===== config.mk =====
export PLATFORM = ihp-sg13g2
export DESIGN_NAME = register_file_18
export DESIGN_NICKNAME = d
export VERILOG_FILES = /design/src/rtl/register_file_18_pkg.sv /design/src/rtl/register_file_18_clear_ctrl.sv /design/src/rtl/register_file_18.sv
export SDC_FILE = /design/constraint.sdc
export NUM_CORES = 1
export LEC_CHECK = 0
export BUFFER_PORTS_ARGS = -buffer_cell sg13g2_buf_2
export CAP_MARGIN = 25
export CORE_MARGIN = 20
export CORE_UTILIZATION = 32
export DETAILED_ROUTE_END_ITERATION = 8
export GPL_TIMING_DRIVEN = 1
export HOLD_SLACK_MARGIN = 0.15
export PLACE_DENSITY = 0.46
export SLEW_MARGIN = 20
export SYNTH_ARGS = -nofsm -noshare
export SYNTH_HDL_FRONTEND = slang
export SYNTH_SLANG_ARGS = --single-unit

===== constraint.sdc =====
create_clock -name clk -period 1.5 [get_ports clk]
set_input_delay 0.3 -clock clk [delete_from_list [all_inputs] [get_ports clk]]
set_output_delay 0.3 -clock clk [all_outputs]
set_load 0.03 [all_outputs]

===== src/rtl/register_file_18_pkg.sv =====
// Shared defaults and clear-sequencer state encoding for register_file_18.
package register_file_18_pkg;

    localparam int unsigned RF_DATA_W   = 18;
    localparam int unsigned RF_ADDR_W   = 4;
    localparam int unsigned RF_NUM_REGS = 16;

    typedef enum logic [1:0] {
        ST_IDLE  = 2'd0,
        ST_CLEAR = 2'd1,
        ST_DONE  = 2'd2
    } clr_state_e;

endpackage


===== src/rtl/register_file_18_clear_ctrl.sv =====
// Bulk-clear sequencer: walks every register index once, then pulses done.
module regfile_clear_ctrl
    import register_file_18_pkg::*;
#(
    parameter int unsigned ADDR_W   = RF_ADDR_W,
    parameter int unsigned NUM_REGS = RF_NUM_REGS
) (
    input  logic              clk,
    input  logic              rst_n,
    input  logic              clr_req_i,
    output logic              busy_o,
    output logic              clr_done_o,
    output logic              clr_we_o,
    output logic [ADDR_W-1:0] clr_idx_o
);

    localparam logic [ADDR_W-1:0] LAST_IDX = ADDR_W'(NUM_REGS - 1);

    clr_state_e        state_q, state_d;
    logic [ADDR_W-1:0] cnt_q, cnt_d;

    always_ff @(posedge clk or negedge rst_n) begin
        if (!rst_n) begin
            state_q <= ST_IDLE;
            cnt_q   <= '0;
        end else begin
            state_q <= state_d;
            cnt_q   <= cnt_d;
        end
    end

    always_comb begin
        state_d = state_q;
        cnt_d   = cnt_q;
        unique case (state_q)
            ST_IDLE: begin
                if (clr_req_i) begin
                    state_d = ST_CLEAR;
                    cnt_d   = '0;
                end
            end
            ST_CLEAR: begin
                // Leave CLEAR on the last index so the counter never starts a second pass.
                if (cnt_q == LAST_IDX) begin
                    state_d = ST_DONE;
                    cnt_d   = '0;
                end else begin
                    cnt_d = cnt_q + 1'b1;
                end
            end
            ST_DONE:  state_d = ST_IDLE;
            default:  state_d = ST_IDLE;
        endcase
    end

    assign busy_o     = (state_q != ST_IDLE);
    assign clr_done_o = (state_q == ST_DONE);
    assign clr_we_o   = (state_q == ST_CLEAR);
    assign clr_idx_o  = cnt_q;

endmodule


===== src/rtl/register_file_18.sv =====
// 2-read/1-write register file with sequenced bulk clear.
// Optional write-to-read forwarding is enabled by defining REGFILE_BYPASS_EN.
module register_file_18
    import register_file_18_pkg::*;
#(
    parameter int unsigned DATA_W   = RF_DATA_W,
    parameter int unsigned NUM_REGS = RF_NUM_REGS,
    parameter int unsigned ADDR_W   = RF_ADDR_W
) (
    input  logic              clk,
    input  logic              rst_n,
    input  logic              we,
    input  logic [ADDR_W-1:0] waddr,
    input  logic [DATA_W-1:0] wdata,
    input  logic [ADDR_W-1:0] raddr_a,
    input  logic [ADDR_W-1:0] raddr_b,
    output logic [DATA_W-1:0] rdata_a,
    output logic [DATA_W-1:0] rdata_b,
    input  logic              clr_req,
    output logic              busy,
    output logic              clr_done
);

    if (NUM_REGS != (1 << ADDR_W)) begin : g_bad_cfg
        $error("register_file_18: NUM_REGS must equal 2**ADDR_W");
    end

    logic [NUM_REGS-1:0][DATA_W-1:0] regs_q, regs_d;
    logic                            clr_we;
    logic [ADDR_W-1:0]               clr_idx;
    logic                            wr_acc;

    regfile_clear_ctrl #(
        .ADDR_W   (ADDR_W),
        .NUM_REGS (NUM_REGS)
    ) u_clear_ctrl (
        .clk        (clk),
        .rst_n      (rst_n),
        .clr_req_i  (clr_req),
        .busy_o     (busy),
        .clr_done_o (clr_done),
        .clr_we_o   (clr_we),
        .clr_idx_o  (clr_idx)
    );

    // Host writes only land in IDLE; a write coincident with clr_req still lands.
    assign wr_acc = we && !busy;

    always_comb begin
        regs_d = regs_q;
        if (clr_we) begin
            regs_d[clr_idx] = '0;
        end else if (wr_acc) begin
            regs_d[waddr] = wdata;
        end
    end

    always_ff @(posedge clk or negedge rst_n) begin
        if (!rst_n) begin
            regs_q <= '0;
        end else begin
            regs_q <= regs_d;
        end
    end

    always_comb begin
        rdata_a = regs_q[raddr_a];
        rdata_b = regs_q[raddr_b];
`ifdef REGFILE_BYPASS_EN
        if (wr_acc && (raddr_a == waddr)) rdata_a = wdata;
        if (wr_acc && (raddr_b == waddr)) rdata_b = wdata;
`endif
    end

endmodule


===== ihp-sg13g2_excerpts/config.mk =====
# From ihp-sg13g2/config.mk (excerpt)
# A value set with ?= is a default, which the design's own settings replace.
export DONT_USE_CELLS += \
sg13g2_lgcp_1 \
sg13g2_sighold \
sg13g2_slgcp_1 \
sg13g2_dfrbp_2
export CORE_MARGIN ?= 17.5
export PLACE_DENSITY ?= 0.65
export MIN_ROUTING_LAYER    ?= Metal2
export MAX_ROUTING_LAYER    ?= Metal5

===== ihp-sg13g2_excerpts/tech.lef =====
# From ihp-sg13g2/lef/sg13g2_tech.lef (excerpt)
LAYER Metal1
  TYPE ROUTING ;
  DIRECTION HORIZONTAL ;
  PITCH 0.42 ;
  WIDTH 0.16 ;
END Metal1
LAYER Metal2
  TYPE ROUTING ;
  DIRECTION VERTICAL ;
  PITCH 0.48 ;
  WIDTH 0.20 ;
END Metal2
LAYER Metal3
  TYPE ROUTING ;
  DIRECTION HORIZONTAL ;
  PITCH 0.42 ;
  WIDTH 0.20 ;
END Metal3
LAYER Metal4
  TYPE ROUTING ;
  DIRECTION VERTICAL ;
  PITCH 0.48 ;
  WIDTH 0.20 ;
END Metal4
LAYER Metal5
  TYPE ROUTING ;
  DIRECTION HORIZONTAL ;
  PITCH 0.42 ;
  WIDTH 0.20 ;
END Metal5
# From ihp-sg13g2/lef/sg13g2_stdcell.lef (excerpt)
SITE CoreSite
  CLASS CORE ;
  SIZE 0.48 BY 3.78 ;
END CoreSite

===== ihp-sg13g2_excerpts/setRC.tcl =====
# From ihp-sg13g2/setRC.tcl (excerpt)
# kohm/um and pF/um, for estimates until the routed wires are extracted.
set_layer_rc -layer Metal2 -resistance 2.53519E-03 -capacitance 1.69121E-04
set_layer_rc -layer Metal3 -resistance 1.54329E-03 -capacitance 1.82832E-04
set_layer_rc -layer Metal4 -resistance 6.31424E-04 -capacitance 1.66454E-04
set_layer_rc -layer Metal5 -resistance 6.84051E-04 -capacitance 8.57431E-05
set_wire_rc -signal -resistance 2.07259E-03 -capacitance 1.73072E-04
set_wire_rc -clock -resistance 2.48603E-03 -capacitance 1.44812E-04

===== ihp-sg13g2_excerpts/cells.lib =====
/* An excerpt, not the whole library; the values are those that the flow read. Cells: for some kinds
   of gate, the type with the most instances after synthesis of run 1. Some cells of the worst setup
   path after layout of run 1 are included. Delay tables are given for some arcs of that path, cut
   to the rows and columns near its slews and loads. Of an arc's conditions, only those that set its
   delay on the path are kept. Further tables are examples, with their first few index points only.
   Everything else is left out. */
/* ihp-sg13g2/lib/sg13g2_stdcell_typ_1p20V_25C.lib */
library (sg13g2_stdcell_typ_1p20V_25C) {
  delay_model : table_lookup;
  capacitive_load_unit (1,pf);
  leakage_power_unit : "1pW";
  time_unit : "1ns";
  voltage_unit : "1V";
  nom_temperature : 25;
  nom_voltage : 1.2;
  operating_conditions (sg13g2_stdcell_typ_1p20V_25C) {
    process : 1;
    temperature : 25;
    voltage : 1.2;
  }
  power_lut_template (POWER_7x7ds1) {
    variable_1 : input_transition_time;
    variable_2 : total_output_net_capacitance;
  }
  lu_table_template (TIMING_DELAY_7x7ds1) {
    variable_1 : input_net_transition;
    variable_2 : total_output_net_capacitance;
  }
  power_lut_template (passive_POWER_7x1ds1) {
    variable_1 : input_transition_time;
  }
  cell (sg13g2_a21o_1) {
    area : 12.7008;
    cell_leakage_power : 158.296;
    pin (X) {
      direction : "output";
      function : "((A1*A2)+B1)";
      max_capacitance : 0.3;
    }
    pin (A1) {
      direction : "input";
      capacitance : 0.00271758;
    }
    pin (A2) {
      direction : "input";
      capacitance : 0.00280734;
    }
    pin (B1) {
      direction : "input";
      capacitance : 0.00263163;
    }
  }
  cell (sg13g2_a22oi_1) {
    area : 10.8486;
    pin (Y) {
      direction : "output";
      function : "!((A1*A2)+(B1*B2))";
      max_capacitance : 0.3;
      timing () {
        related_pin : "A2";
        timing_sense : negative_unate;
        timing_type : combinational;
        when : "(A1 * B1)";
        cell_rise (TIMING_DELAY_7x7ds1) {
          index_1 ("0.0186, 0.0966");
          index_2 ("0.0234, 0.039");
          values ( \
            "0.19217, 0.281642", \
            "0.225951, 0.315976" \
          );
        }
      }
    }
    pin (A1) {
      direction : "input";
      capacitance : 0.00310361;
    }
    pin (A2) {
      direction : "input";
      capacitance : 0.00309569;
    }
    pin (B1) {
      direction : "input";
      capacitance : 0.00303787;
    }
    pin (B2) {
      direction : "input";
      capacitance : 0.00301539;
    }
  }
  cell (sg13g2_buf_16) {
    area : 45.36;
    pin (X) {
      direction : "output";
      function : "A";
      max_capacitance : 4.8;
      timing () {
        related_pin : "A";
        timing_sense : positive_unate;
        timing_type : combinational;
        cell_rise (TIMING_DELAY_7x7ds1) {
          index_1 ("0.0186, 0.0966, 0.174");
          index_2 ("0.001, 0.3744");
          values ( \
            "0.0559696, 0.129942", \
            "0.09361, 0.168776", \
            "0.118026, 0.195208" \
          );
        }
      }
    }
    pin (A) {
      direction : "input";
      capacitance : 0.0170499;
    }
  }
  cell (sg13g2_buf_8) {
    area : 23.5872;
    pin (X) {
      direction : "output";
      function : "A";
      max_capacitance : 2.4;
      timing () {
        related_pin : "A";
        timing_sense : positive_unate;
        timing_type : combinational;
        cell_fall (TIMING_DELAY_7x7ds1) {
          index_1 ("0.0186, 0.0966");
          index_2 ("0.001, 0.1872, 0.312");
          values ( \
            "0.0630408, 0.128584, 0.164302", \
            "0.100198, 0.166951, 0.202729" \
          );
        }
      }
    }
    pin (A) {
      direction : "input";
      capacitance : 0.00856578;
    }
  }
  cell (sg13g2_dfrbpq_1) {
    area : 48.9888;
    cell_leakage_power : 510.516;
    pin (Q) {
      direction : "output";
      function : "IQ";
      max_capacitance : 0.3;
    }
    pin (CLK) {
      direction : "input";
      capacitance : 0.00276968;
      internal_power () {
        rise_power (passive_POWER_7x1ds1) {
          index_1 ("0.0186, 0.0966, 0.174");
          values ( \
            "0.0110468, 0.0106605, 0.0106869" \
          );
        }
      }
    }
    pin (D) {
      direction : "input";
      capacitance : 0.00141962;
    }
    pin (RESET_B) {
      direction : "input";
      capacitance : 0.00508666;
    }
    ff (IQ,IQN) {
      clear : "RESET_B'";
      clocked_on : "CLK";
      next_state : "D";
    }
  }
  cell (sg13g2_mux4_1) {
    area : 38.1024;
    cell_leakage_power : 464.975;
    pin (X) {
      direction : "output";
      function : "(A0*(!S0*!S1))+(A1*(S0*!S1))+(A2*(!S0*S1))+(A3*(S0*S1))";
      max_capacitance : 0.3;
      timing () {
        related_pin : "S0";
        timing_sense : negative_unate;
        timing_type : combinational;
        when : "(A2 * !A3 * S1)";
        cell_fall (TIMING_DELAY_7x7ds1) {
          index_1 ("0.0186, 0.0966");
          index_2 ("0.001, 0.0234");
          values ( \
            "0.194835, 0.275779", \
            "0.234428, 0.315231" \
          );
        }
      }
      internal_power () {
        related_pin : "S1";
        rise_power (POWER_7x7ds1) {
          index_1 ("0.0186, 0.0966, 0.174");
          index_2 ("0.001, 0.0234, 0.039");
          values ( \
            "0.00743647, 0.00773567, 0.00778137", \
            "0.00772987, 0.00809227, 0.00811607", \
            "0.00800182, 0.00827592, 0.00834792" \
          );
        }
      }
    }
    pin (A0) {
      direction : "input";
      capacitance : 0.0027824;
    }
    pin (A1) {
      direction : "input";
      capacitance : 0.00275974;
    }
    pin (A2) {
      direction : "input";
      capacitance : 0.00278105;
    }
    pin (A3) {
      direction : "input";
      capacitance : 0.00284281;
    }
    pin (S0) {
      direction : "input";
      capacitance : 0.00824878;
    }
    pin (S1) {
      direction : "input";
      capacitance : 0.00501805;
    }
  }
  cell (sg13g2_nand2_1) {
    area : 7.2576;
    cell_leakage_power : 81.2456;
    pin (Y) {
      direction : "output";
      function : "!(A*B)";
      max_capacitance : 0.3;
    }
    pin (A) {
      direction : "input";
      capacitance : 0.00288593;
    }
    pin (B) {
      direction : "input";
      capacitance : 0.00297812;
    }
  }
  cell (sg13g2_nand2_2) {
    area : 10.8864;
    pin (Y) {
      direction : "output";
      function : "!(A*B)";
      max_capacitance : 0.6;
      timing () {
        related_pin : "A";
        timing_sense : negative_unate;
        timing_type : combinational;
        cell_fall (TIMING_DELAY_7x7ds1) {
          index_1 ("0.174, 0.3294, 0.6408");
          index_2 ("0.001, 0.0468");
          values ( \
            "0.0604594, 0.205843", \
            "0.0763355, 0.262417", \
            "0.099341, 0.346731" \
          );
        }
      }
    }
    pin (A) {
      direction : "input";
      capacitance : 0.00559162;
    }
    pin (B) {
      direction : "input";
      capacitance : 0.00571313;
    }
  }
  cell (sg13g2_nor2_1) {
    area : 7.2576;
    cell_leakage_power : 82.9235;
    pin (Y) {
      direction : "output";
      function : "!(A+B)";
      max_capacitance : 0.3;
    }
    pin (A) {
      direction : "input";
      capacitance : 0.00304068;
    }
    pin (B) {
      direction : "input";
      capacitance : 0.00291906;
    }
  }
}

* Word level (Yosys, flattened, before mapping)
Index checks and enable logic that the tools add are counted.
** Word-level totals
- Logic and storage cells :: 59
- Input bits :: 34
- Flip-flop bits (word level) :: 294
- Output and inout bits :: 38
** Operators by class
- $lt $le $gt $ge :: 6
- Equality and inequality tests :: 5
- Bitwise logic cells :: 2
- Add/subtract/negate cells :: 1
- Reduce and logical (&&, ||, !) cells :: 10
- Multiplexer cells :: 17
** Operators by type and width (number)
- 288-bit 2-to-1 mux :: 2
- 288-bit bitwise AND :: 1
- 288-bit bitwise mux :: 1
- 288-bit inverter :: 1
- 18-bit binary-select mux with 4-bit select :: 2
- 18-bit demux with 4-bit select :: 2
- 18-bit 2-to-1 mux :: 4
- 4-bit by 5-bit less-than comparator with 1-bit output, second input constant :: 4
- 4-bit by 1-bit >= comparator with 1-bit output, second input constant :: 2
- 4-bit 2-to-1 mux :: 2
- 4-bit one-hot mux with 2 select lines :: 1
- 2-bit nonzero test :: 3
- 4-bit by 1-bit adder with 4-bit output, second input constant :: 1
- 4-bit equality test, second input constant :: 1
- 2-bit 2-to-1 mux :: 2
- 2-bit one-hot mux with 2 select lines :: 1
- 2-bit AND reduction :: 2
- 1-bit logical AND :: 3
- 2-bit by 1-bit equality test with 1-bit output, second input constant :: 1
- 2-bit equality test, second input constant :: 1
- 2-bit logical NOT :: 1
- 2-bit by 1-bit != test with 1-bit output, second input constant :: 1
- 2-bit != test, second input constant :: 1
- 1-bit logical NOT :: 1

* Longest topological paths before layout
Gate-level depths: netlist of run 1.
- Depth after elaboration :: 7
- Mapped depth :: 9
- Gate-level depth less buffers :: 4

* Hierarchy
A second synthesis of run 1 with hierarchy kept.
** Second synthesis, totals
- Cell total of the unflattened synthesis :: 1465
- Area, all modules :: 31223.1 um^2
** By module, submodules not included
- register_file_18 :: seq. area each 14108.8 um^2, cells an instance 1432, area an instance 30651.6 um^2, times used 1
- regfile_clear_ctrl :: seq. area each 293.9 um^2, cells an instance 33, area an instance 571.5 um^2, times used 1

* Worst setup path after synthesis of run 1
Ideal clock, no wire load.
- Path type :: input to output
- Start :: input raddr_a[2]
- End :: output rdata_a[10]
- Buffers on the path :: 2
- Stages on the path :: 5
- Path slack :: -0.065 ns
- Required time :: 1.200 ns
- Arrival time :: 1.265 ns
- Path through :: buf_1 buf_1 mux4_1 a22oi_1 nand2_1
** On the way
- Longest elaborated chain between the ends :: 2
** Ends and longest elaborated chain
- start, declared :: line register_file_18.sv:15 : input logic [ADDR_W-1:0] raddr_a,
- 18-bit binary-select mux with 4-bit select :: line register_file_18.sv:67 : rdata_a = regs_q[raddr_a];
- 18-bit 2-to-1 mux (implied by the code) :: line register_file_18.sv:67
- end, declared :: line register_file_18.sv:17 : output logic [DATA_W-1:0] rdata_a,
Every way passes these cells. The select of a mux whose other input is x is not followed.

* Worst setup path in the final report of run 1
- Start :: input raddr_b[2]
- End :: output rdata_b[14]
** On the way
- Longest elaborated chain between the ends :: 2
** Ends and longest elaborated chain
- start, declared :: line register_file_18.sv:16 : input logic [ADDR_W-1:0] raddr_b,
- 18-bit binary-select mux with 4-bit select :: line register_file_18.sv:68 : rdata_b = regs_q[raddr_b];
- 18-bit 2-to-1 mux (implied by the code) :: line register_file_18.sv:68
- end, declared :: line register_file_18.sv:18 : output logic [DATA_W-1:0] rdata_b,
Every way passes these cells. The select of a mux whose other input is x is not followed.

* The excerpt's cells in the synthesized netlist of run 1
** Cells by type
- dfrbpq_1 :: number 294, area of all instances 14402.7 um^2
- nand2_1 :: number 273, area of all instances 1981.3 um^2
- nor2_1 :: number 154, area of all instances 1117.7 um^2
- mux4_1 :: number 144, area of all instances 5486.7 um^2
- a21o_1 :: number 144, area of all instances 1828.9 um^2
- a22oi_1 :: number 83, area of all instances 900.4 um^2
- buf_8 :: number 11, area of all instances 259.5 um^2
- buf_16 :: number 6, area of all instances 272.2 um^2
- types not in the excerpt (21) :: number 446, area of all instances 4403.5 um^2
- all cells :: number 1555, area of all instances 30653.0 um^2

* Cell delays on the worst setup path of the routed design of run 1
With extracted wires. A load is pins plus wire; the timer also models wire resistance, so a delay can differ from the table's value at that load.
** Launch
- Path type :: input to output
- Arrival at the input port :: 0.3000 ns
** Arcs
- buf_16 :: arc A to X, edges rise to rise, input wire delay 0.0002 ns, slew at the input 0.0005 ns, fanout 2, output load 0.0308 pF, arc delay 0.0530 ns, output arrival 0.3532 ns
- buf_16 :: arc A to X, edges rise to rise, input wire delay 0.0009 ns, slew at the input 0.0206 ns, fanout 8, output load 0.1141 pF, arc delay 0.0748 ns, output arrival 0.4289 ns
- buf_16 :: arc A to X, edges rise to rise, input wire delay 0.0100 ns, slew at the input 0.0450 ns, fanout 8, output load 0.0896 pF, arc delay 0.0852 ns, output arrival 0.5242 ns
- buf_16 :: arc A to X, edges rise to rise, input wire delay 0.0029 ns, slew at the input 0.0361 ns, fanout 5, output load 0.0584 pF, arc delay 0.0754 ns, output arrival 0.6024 ns
- mux4_1 :: arc S0 to X, edges rise to fall, input wire delay 0.0012 ns, slew at the input 0.0284 ns, fanout 1, output load 0.0042 pF, arc delay 0.2114 ns, output arrival 0.8150 ns
- a22oi_1 :: arc A2 to Y, edges fall to rise, input wire delay 0.0000 ns, slew at the input 0.0413 ns, fanout 1, output load 0.0272 pF, arc delay 0.2236 ns, output arrival 1.0386 ns
- nand2_2 :: arc A to Y, edges rise to fall, input wire delay 0.0009 ns, slew at the input 0.2558 ns, fanout 1, output load 0.0104 pF, arc delay 0.1031 ns, output arrival 1.1426 ns
- buf_8 :: arc A to X, edges fall to fall, input wire delay 0.0001 ns, slew at the input 0.0769 ns, fanout 1, output load 0.0353 pF, arc delay 0.1029 ns, output arrival 1.2456 ns
** End of the path
- Arrival time :: 1.2462 ns
- Required time :: 1.2000 ns
- Path slack :: -0.0462 ns

==> results.toml, run 1 <==
[sta]
layout_min_cycle_time_ps = 1550
worstMarginPinSlew_ps = 390
max_freq_mhz = 647
drv_fanout = 0
fin_crit_sh_pct = 103
fin_ws_ps = -46.2
drv_slew = 0
hold_viol = 0
slew_headroom_pct = 84.4
finalSetupViolCount = 5
finalSetupTns_ps = -124
hold_ws_ps = 300
rsz0062_at_grt = "yes"
fin_skew_ps = 6.94

[pwr]
p_per_area_mw_per_mm2 = 845
leakage_nw = 3910
irDropWorstVdd_uv = 16200

[critical_path]
cpMostUsedCell = "buf_16"
crit_chain = "buf_16, buf_16, buf_16, buf_16, mux4_1, a22oi_1, nand2_2, buf_8"
cp-end-kind = "output pin"
critPathLaunchType = "input port"
critPathSlowestCell = "a22oi_1"
slowest_delay_ps = 220
critical_path_class = "input port to output pin"
worstPathArrival_ps = 1250
path_max_fanout = 8
required_ps = 1200

[floorplan]
start_util_pct = 32.4
rows = 81
taps = 0
design.core.area_mm2 = 0.0946
die_w_um = 350
ios = 72
die_height_um = 350
dieArea_mm2 = 0.122

[grt]
grt_pass1_wl_um = 118000
grt.overflow.total = 0
grt_usage_pct = 8.77
grt_max_degree = 9
grt_pass1_vias = 13800
antenna_found_initial = 0

[logic_synthesis]
syn-num-nets = 1589
ys.flop_type = "dfrbpq_1"
yosysTopAreaCell = "dfrbpq_1"
synth_commonest_cells = "dfrbpq_1 (294), nand2_1 (273), nor2_1 (154), a21o_1 (144), mux4_1 (144)"
synth_warnings = 1
yosysMostFrequentCell = "dfrbpq_1"
mappedNetlistArea_mm2 = 0.0307
synth_area_leaders = "dfrbpq_1 (47%), mux4_1 (18%), nand2_1 (6.5%)"
synth_top_area_share_pct = 47.0
ys_ff_latch = 294
synthCells = 1555
seq_area_frac_synth_pct = 47.0
yosys.cell_types.count = 29
avgSynthCellArea_um2 = 19.7

[route]
drc = 0
wire_per_inst_um = 45.3
first_iter_violations = 620
drt_wl_total_um = 83200
dr_total_vias = 13200
dr.pass1.iters = 5
drtAntennaViolNets = 0
via_per_inst = 7.16

[finish]
finalNonFillerCells = 1836
drive_above_1_share_pct = 19.9
n_antenna_cell = 0
multi_input_area_mm2 = 0.0141
fillers = 5765
final_cell_area_mm2 = 0.0364
final_util_pct = 38.5
area_growth_pct = 18.8
final-seq-area_mm2 = 0.0144
final_nets = 1868

[status]
violations = "setup timing"
status = "finished with violations"

[clock_tree]
cts.clk_slew.worst_paths_ps = 30
cts_tree = "built"
clk_latency_ps = 270
cts_buffers = 46
clk_path_buf_depth = 3
clock-sinks = 294
clock-root-buffer = "buf_16"
htree_levels = 3

[placement]
placed_cells = 1770
place_area_mm2 = 0.0333
gp_congestion = 0.500
portBuffers = 71
hpwlAfterDp_um = 65500

[flow_run]
cap_violations = 0

[hold_path]
min_path_type = "register to register"
[placed cells by master (no fill, tap or decap), types with 2 or more instances in the layout]
master,synthesis,routed
a21o_1,144,144
a22oi_1,83,83
and2_1,26,26
buf_1,63,142
buf_16,6,68
buf_2,73,126
buf_4,41,67
buf_8,11,71
dfrbpq_1,294,290
dfrbpq_2,0,4
inv_1,5,5
mux2_1,20,20
mux4_1,144,144
nand2_1,273,252
nand2_2,0,21
nand2b_1,3,3
nand3_1,49,49
nand3b_1,3,3
nand4_1,7,7
nor2_1,154,154
nor2b_1,12,12
nor2b_2,2,2
nor4_1,5,5
nor4_2,2,2
o21ai_1,129,129
[kinds of logic (layout without fill, tap and decap cells)]
group                  count (synthesis)  after routing  synth area share (%)
multiplexers                         164            164                  19.1
AO/OA/AOI/OAI                        356            356                  12.7
AND/OR/NAND/NOR                      542            542                  13.8
buffers and inverters                199            480                  7.42
flip-flops                           294            294                  47.0
[cell type report]
type / count / share of cell area [%]
timing repair buffer: 425 / 15.6
multi-input combinational: 1062 / 38.6
inverter: 5 / 0.0748
sequential: 294 / 39.6
clock inverter: 1 / 0.0199
clock buffer: 49 / 6.11
[power by group]
part,internal [W],total [W],switching [W]
clock,0.00476,0.00728,0.00252
combinational,0.00370,0.00723,0.00353
sequential,0.0147,0.0162,0.00156
[flip-flops by register name (all words and copies together) (netlist names)]
register                count
u_clear_ctrl.clr_idx_o      4
regs_q                    288
u_clear_ctrl.state_q        2
[worst max-delay path, delay by kind of cell]
| kind | cells | cell delay, ps |
|---|---|---|
| mux | 1 | 210 |
| buf+inv | 5 | 390 |
| compound gates | 1 | 220 |
| simple gates | 1 | 100 |
[worst paths after layout]
check	start	end	slack [ps]	depth (start not counted)
min in group asynchronous	rst_n	regs_q[125]	420	2
max	raddr_b[2]	rdata_b[14]	-50	8
min reg2reg	regs_q[16]	regs_q[16]	300	2
min	regs_q[16]	regs_q[16]	300	2
max in group asynchronous	rst_n	regs_q[257]	580	5
max reg2reg	u_clear_ctrl.state_q[0]	regs_q[193]	110	6
[per-layer routing]
| metal | routed length, um | global-route usage [%] | up-vias |
|---|---|---|---|
| Metal1 | - | - | 6516 |
| Metal5 | 0 | 0 | - |
| Metal4 | 1770 | 0.166 | 0 |
| Metal3 | 39600 | 15.0 | 219 |
| Metal2 | 41800 | 20.4 | 6419 |
[per-stage QoR]
stage | power (W) | setup slack, ps
after detailed placement | 0.0232 | -175
final | 0.0308 | -46.2
after floorplan | 0.0200 | -36.4
after CTS | 0.0307 | -64.3
after global placement | 0.0231 | -185
after global routing | 0.0319 | -98.9
[timing repair]
action                     4_1_cts  5_1_grt
pin swaps                       24       34
cloned                           0        0
gates resized for setup         66       33
setup endpoints to repair       36       84
setup buffers                    7        9
hold buffers                     0        0
hold endpoints to repair         0        0
No activity file was read; power rests on OpenSTA's default activity.
==> run 2: changes to the inputs <==
- CTS_BUF_LIST: unset -> sg13g2_buf_4
==> results.toml, run 2 (synthesis gave the netlist of run 1 again) <==
[floorplan]
design.core.area_mm2 = 0.0946
start_util_pct = 32.4
rows = 81
die_height_um = 350
dieArea_mm2 = 0.122
ios = 72
die_w_um = 350
taps = 0

[route]
drt_wl_total_um = 83800
drc = 0
wire_per_inst_um = 44.1
drtAntennaViolNets = 0
dr.pass1.iters = 5
via_per_inst = 7.07
first_iter_violations = 773
dr_total_vias = 13500

[pwr]
p_per_area_mw_per_mm2 = 775
leakage_nw = 3900
total_power_w = 0.0277
irDropWorstVdd_uv = 18800

[grt]
grt.overflow.total = 0
grt_pass1_wl_um = 119000
grt_usage_pct = 8.83
grt_max_degree = 9
antenna_found_initial = 0
grt_pass1_vias = 14000

[sta]
max_freq_mhz = 626
layout_min_cycle_time_ps = 1600
hold_viol = 0
finalSetupViolCount = 26
drv_slew = 0
rsz0062_at_grt = "yes"
hold_ws_ps = 208
drv_fanout = 0
worstMarginPinSlew_ps = 370
fin_ws_ps = -96.6
fin_skew_ps = 28.9
slew_headroom_pct = 85.2
fin_crit_sh_pct = 106

[finish]
final_util_pct = 37.8
layout_common_cells = "nand2_1 (246), buf_1 (166), dfrbpq_1 (166)"
drive_above_1_share_pct = 27.1
top_register = "regs_q"
fillers = 5874
n_antenna_cell = 0
layout_commonest_cell = "nand2_1"
largest_reg_flops = 288
final_nets = 1908
final_cell_area_mm2 = 0.0357
area_growth_pct = 16.6

[placement]
gp_congestion = 0.500
portBuffers = 71
hpwlAfterDp_um = 65500
place_area_mm2 = 0.0333
post-place-ws_ps = -175

[hold_path]
holdPathEnd = "regs_q[35]"
hp-start = "waddr[3]"
holdPathStages = 5
min_path_type = "input port to register"

[clock_tree]
cts_buffers = 63
htree_levels = 3
clock-sinks = 294
cts_tree = "built"
cts.clk_slew.worst_paths_ps = 50
clk_path_buf_depth = 3
clock-root-buffer = "buf_4"
clk_latency_ps = 460

[critical_path]
critical_path_class = "input port to output pin"
crit_start = "raddr_b[0]"
path_max_fanout = 8
cp-end-kind = "output pin"
r2r_cells = 6
critPathLaunchType = "input port"
reg2reg_from = "u_clear_ctrl.state_q[0]"
required_ps = 1200
regToRegSetupSlack_ps = 100
worstPathArrival_ps = 1300
reg2reg_to = "regs_q[212]"

[status]
status = "finished with violations"
violations = "setup timing"

[flow_run]
cap_violations = 0
==> run 2: final cells by class <==
class / count / area [um^2] / share of cell area (%)
multi-input cells: 1062 / 14100 / 39.4
clock buffers: 65 / 943 / 2.64
clock inverters: 28 / 172 / 0.482
inverters: 5 / 27.2 / 0.0761
repair buffers: 448 / 5890 / 16.5
flip-flops and latches: 294 / 14600 / 40.9
==> run 2: critical path, stage by stage <==
cell	delay, ps
buf_4	130
buf_16	110
buf_8	90
mux4_1	230
a22oi_1	220
nand2_2	110
buf_8	100
==> run 2: where the power goes <==
group          internal [W]  switching, W  total (W)
combinational       0.00391       0.00363    0.00754
clock               0.00166       0.00210    0.00376
sequential           0.0148       0.00155     0.0164
==> run 2: per-layer routing <==
metal,global-route usage [%],routed length (um)
Metal5,0.0335,102
Metal3,15.1,39700
Metal2,20.7,42000
Metal4,0.0520,1970
==> run 2: what timing repair did <==
action	CTS	global route
gates cloned	0	0
pin swaps	65	41
gates resized for setup	183	49
hold endpoints to repair	1	0
setup buffers	25	13
endpoints found under the setup margin	36	82
hold buffers	1	0
==> run 2: per-stage QoR <==
step | std cells | setup TNS (ps)
6_report | 1902 | -1060
5_1_grt | 1902 | -5370
4_1_cts | 1889 | -2180
3_5_place_dp | 1770 | -3450
3_3_place_gp | 1769 | -3480
2_1_floorplan | 1555 | -577
==> run 2: worst max path at each step <==
| stage | endpoint | slack (ps) | cells past startpoint |
|---|---|---|---|
| global placement | rdata_b[2] | -190 | 8 |
| CTS | rdata_b[9] | -130 | 4 |
| detailed placement | rdata_b[14] | -180 | 8 |
| global route | rdata_b[15] | -220 | 5 |
| finish | rdata_b[14] | -100 | 7 |
| floorplan | rdata_b[14] | -40 | 6 |
==> run 3: changes to the inputs <==
==> constraint.sdc (replaced) <==
create_clock -name clk -period 1.5 [get_ports clk]
set_input_delay 0.225 -clock clk [delete_from_list [all_inputs] [get_ports clk]]
set_output_delay 0.225 -clock clk [all_outputs]
set_load 0.03 [all_outputs]
==> results.toml, run 3 (synthesis gave the netlist of run 1 again) <==
[floorplan]
die_height_um = 350
rows = 81
design.core.area_mm2 = 0.0946
die_w_um = 350
ios = 72
dieArea_mm2 = 0.122
taps = 0
start_util_pct = 32.4

[grt]
grt_usage_pct = 8.83
grt.overflow.total = 0
antenna_found_initial = 0
grt_max_degree = 9
grt_pass1_wl_um = 119000
grt_pass1_vias = 14100

[sta]
hold_viol = 0
layout_min_cycle_time_ps = 1540
drv_slew = 0
rsz0062_at_grt = "yes"
fin_skew_ps = 25.5
slew_headroom_pct = 83.4
finalSetupTns_ps = -40.5
fin_crit_sh_pct = 102
worstMarginPinSlew_ps = 416
max_freq_mhz = 651
finalSetupViolCount = 3
fin_ws_ps = -35.4
drv_fanout = 0

[critical_path]
critPathLaunchType = "register"
reg2reg_from = "u_clear_ctrl.state_q[1]"
regToRegSetupSlack_ps = 110
required_ps = 1270
worstPathArrival_ps = 1310
path_max_fanout = 3
critical_path_class = "register to output pin"
r2r_cells = 7
reg2reg_to = "regs_q[20]"
cp-end-kind = "output pin"

[placement]
place_area_mm2 = 0.0335
portBuffers = 71
hpwlAfterDp_um = 65300
gp_congestion = 0.481
placed_cells = 1788

[clock_tree]
cts_buffers = 64
clk_path_buf_depth = 3
cts_tree = "built"
clock-root-buffer = "buf_4"
clk_latency_ps = 460
cts.clk_slew.worst_paths_ps = 50
htree_levels = 3
clock-sinks = 294

[route]
wire_per_inst_um = 43.3
dr.pass1.iters = 5
drtAntennaViolNets = 0
first_iter_violations = 698
via_per_inst = 6.93
drt_wl_total_um = 83600
drc = 0
dr_total_vias = 13400

[finish]
final_nets = 1926
top_register = "regs_q"
n_antenna_cell = 0
finalNonFillerCells = 1928
layout_common_cells = "nand2_1 (246), dfrbpq_1 (202), buf_1 (172)"
drive_above_1_share_pct = 24.5
layout_commonest_cell = "nand2_1"
area_growth_pct = 16.8
final_cell_area_mm2 = 0.0358
final_util_pct = 37.8
largest_reg_flops = 288

[pwr]
irDropWorstVdd_uv = 11500
leakage_nw = 3900
pwr-share-seq_pct = 58.7
clock_power_share_pct = 13.8
intPower_w = 0.0204
p_per_area_mw_per_mm2 = 773
pwr-share-comb_pct = 27.5
total_power_w = 0.0277
switching_share_pct = 26.2
switchingPower_w = 0.00725

[flow_run]
cap_violations = 0

[hold_path]
hp-start = "waddr[3]"
holdPathStages = 6
holdPathEnd = "regs_q[25]"
min_path_type = "input port to register"

[status]
status = "finished with violations"
violations = "setup timing"
-- run 3: cell count changes in the layout (fill, tap and decap cells not counted), sizes merged --
cell	change
buf	-4
dlygate4sd3	+21
inv	+9
-- run 3: per-stage QoR --
step,setup slack (ps),hold WS [ps]
floorplan,85.3,281
global placement,-65.4,294
detailed placement,-47.5,298
CTS,-66.7,168
global route,-163,216
finish,-35.4,277
-- run 3: how the worst max path moves through the flow --
| stage | start | endpoint | slack, ps | cells after the start |
|---|---|---|---|---|
| floorplan | raddr_a[2] | rdata_a[10] | 90 | 5 |
| global route | regs_q[130] | rdata_a[4] | -160 | 5 |
| CTS | regs_q[130] | rdata_a[4] | -70 | 5 |
| detailed placement | raddr_b[0] | rdata_b[12] | -50 | 7 |
| finish | regs_q[130] | rdata_a[4] | -40 | 5 |
| global placement | raddr_b[2] | rdata_b[14] | -70 | 7 |
-- run 3: worst max-delay path: stages (launching register included) --
cell and delay [ps]:
dfrbpq_2 190, mux4_1 270, a22oi_1 130, nand2_2 90
buf_8 90, buf_8 80
-- run 3: final cells by class --
cell class | count | area (um^2)
clock inverter | 37 | 230
sequential | 294 | 14600
inverter | 5 | 27.2
clock buffer | 65 | 943
fill | 5870 | 58900
multi-input combinational | 1062 | 14100
timing repair buffer | 465 | 5940
-- run 3: routing by layer --
| layer | part of all wire [%] | wire, um | vias to the layer above | GRT usage, % |
|---|---|---|---|---|
| Metal5 | 0.022 | 18 | - | 0 |
| Metal4 | 1.5 | 1240 | 2 | 0 |
| Metal3 | 47 | 39200 | 184 | 14.8 |
| Metal2 | 52 | 43100 | 6511 | 21.1 |
| Metal1 | - | - | 6662 | - |
-- run 3: power groups by stage --
stage	Clock, W	Sequential, W	Combinational [W]
after floorplan	0	0.0153	0.00476
after global placement	0	0.0162	0.00703
after detailed placement	0	0.0162	0.00709
after CTS	0.00382	0.0161	0.00747
after global routing	0.00418	0.0165	0.00819
final	0.00382	0.0162	0.00761
-- run 3: timing repair --
item / 4_1_cts / 5_1_grt
hold buffers: 21 / 1
endpoints found under the hold margin: 133 / 2
pin swaps: 39 / 44
setup buffers: 5 / 12
gates resized for setup: 102 / 79
cloned: 0 / 0
endpoints found under the setup margin: 32 / 49
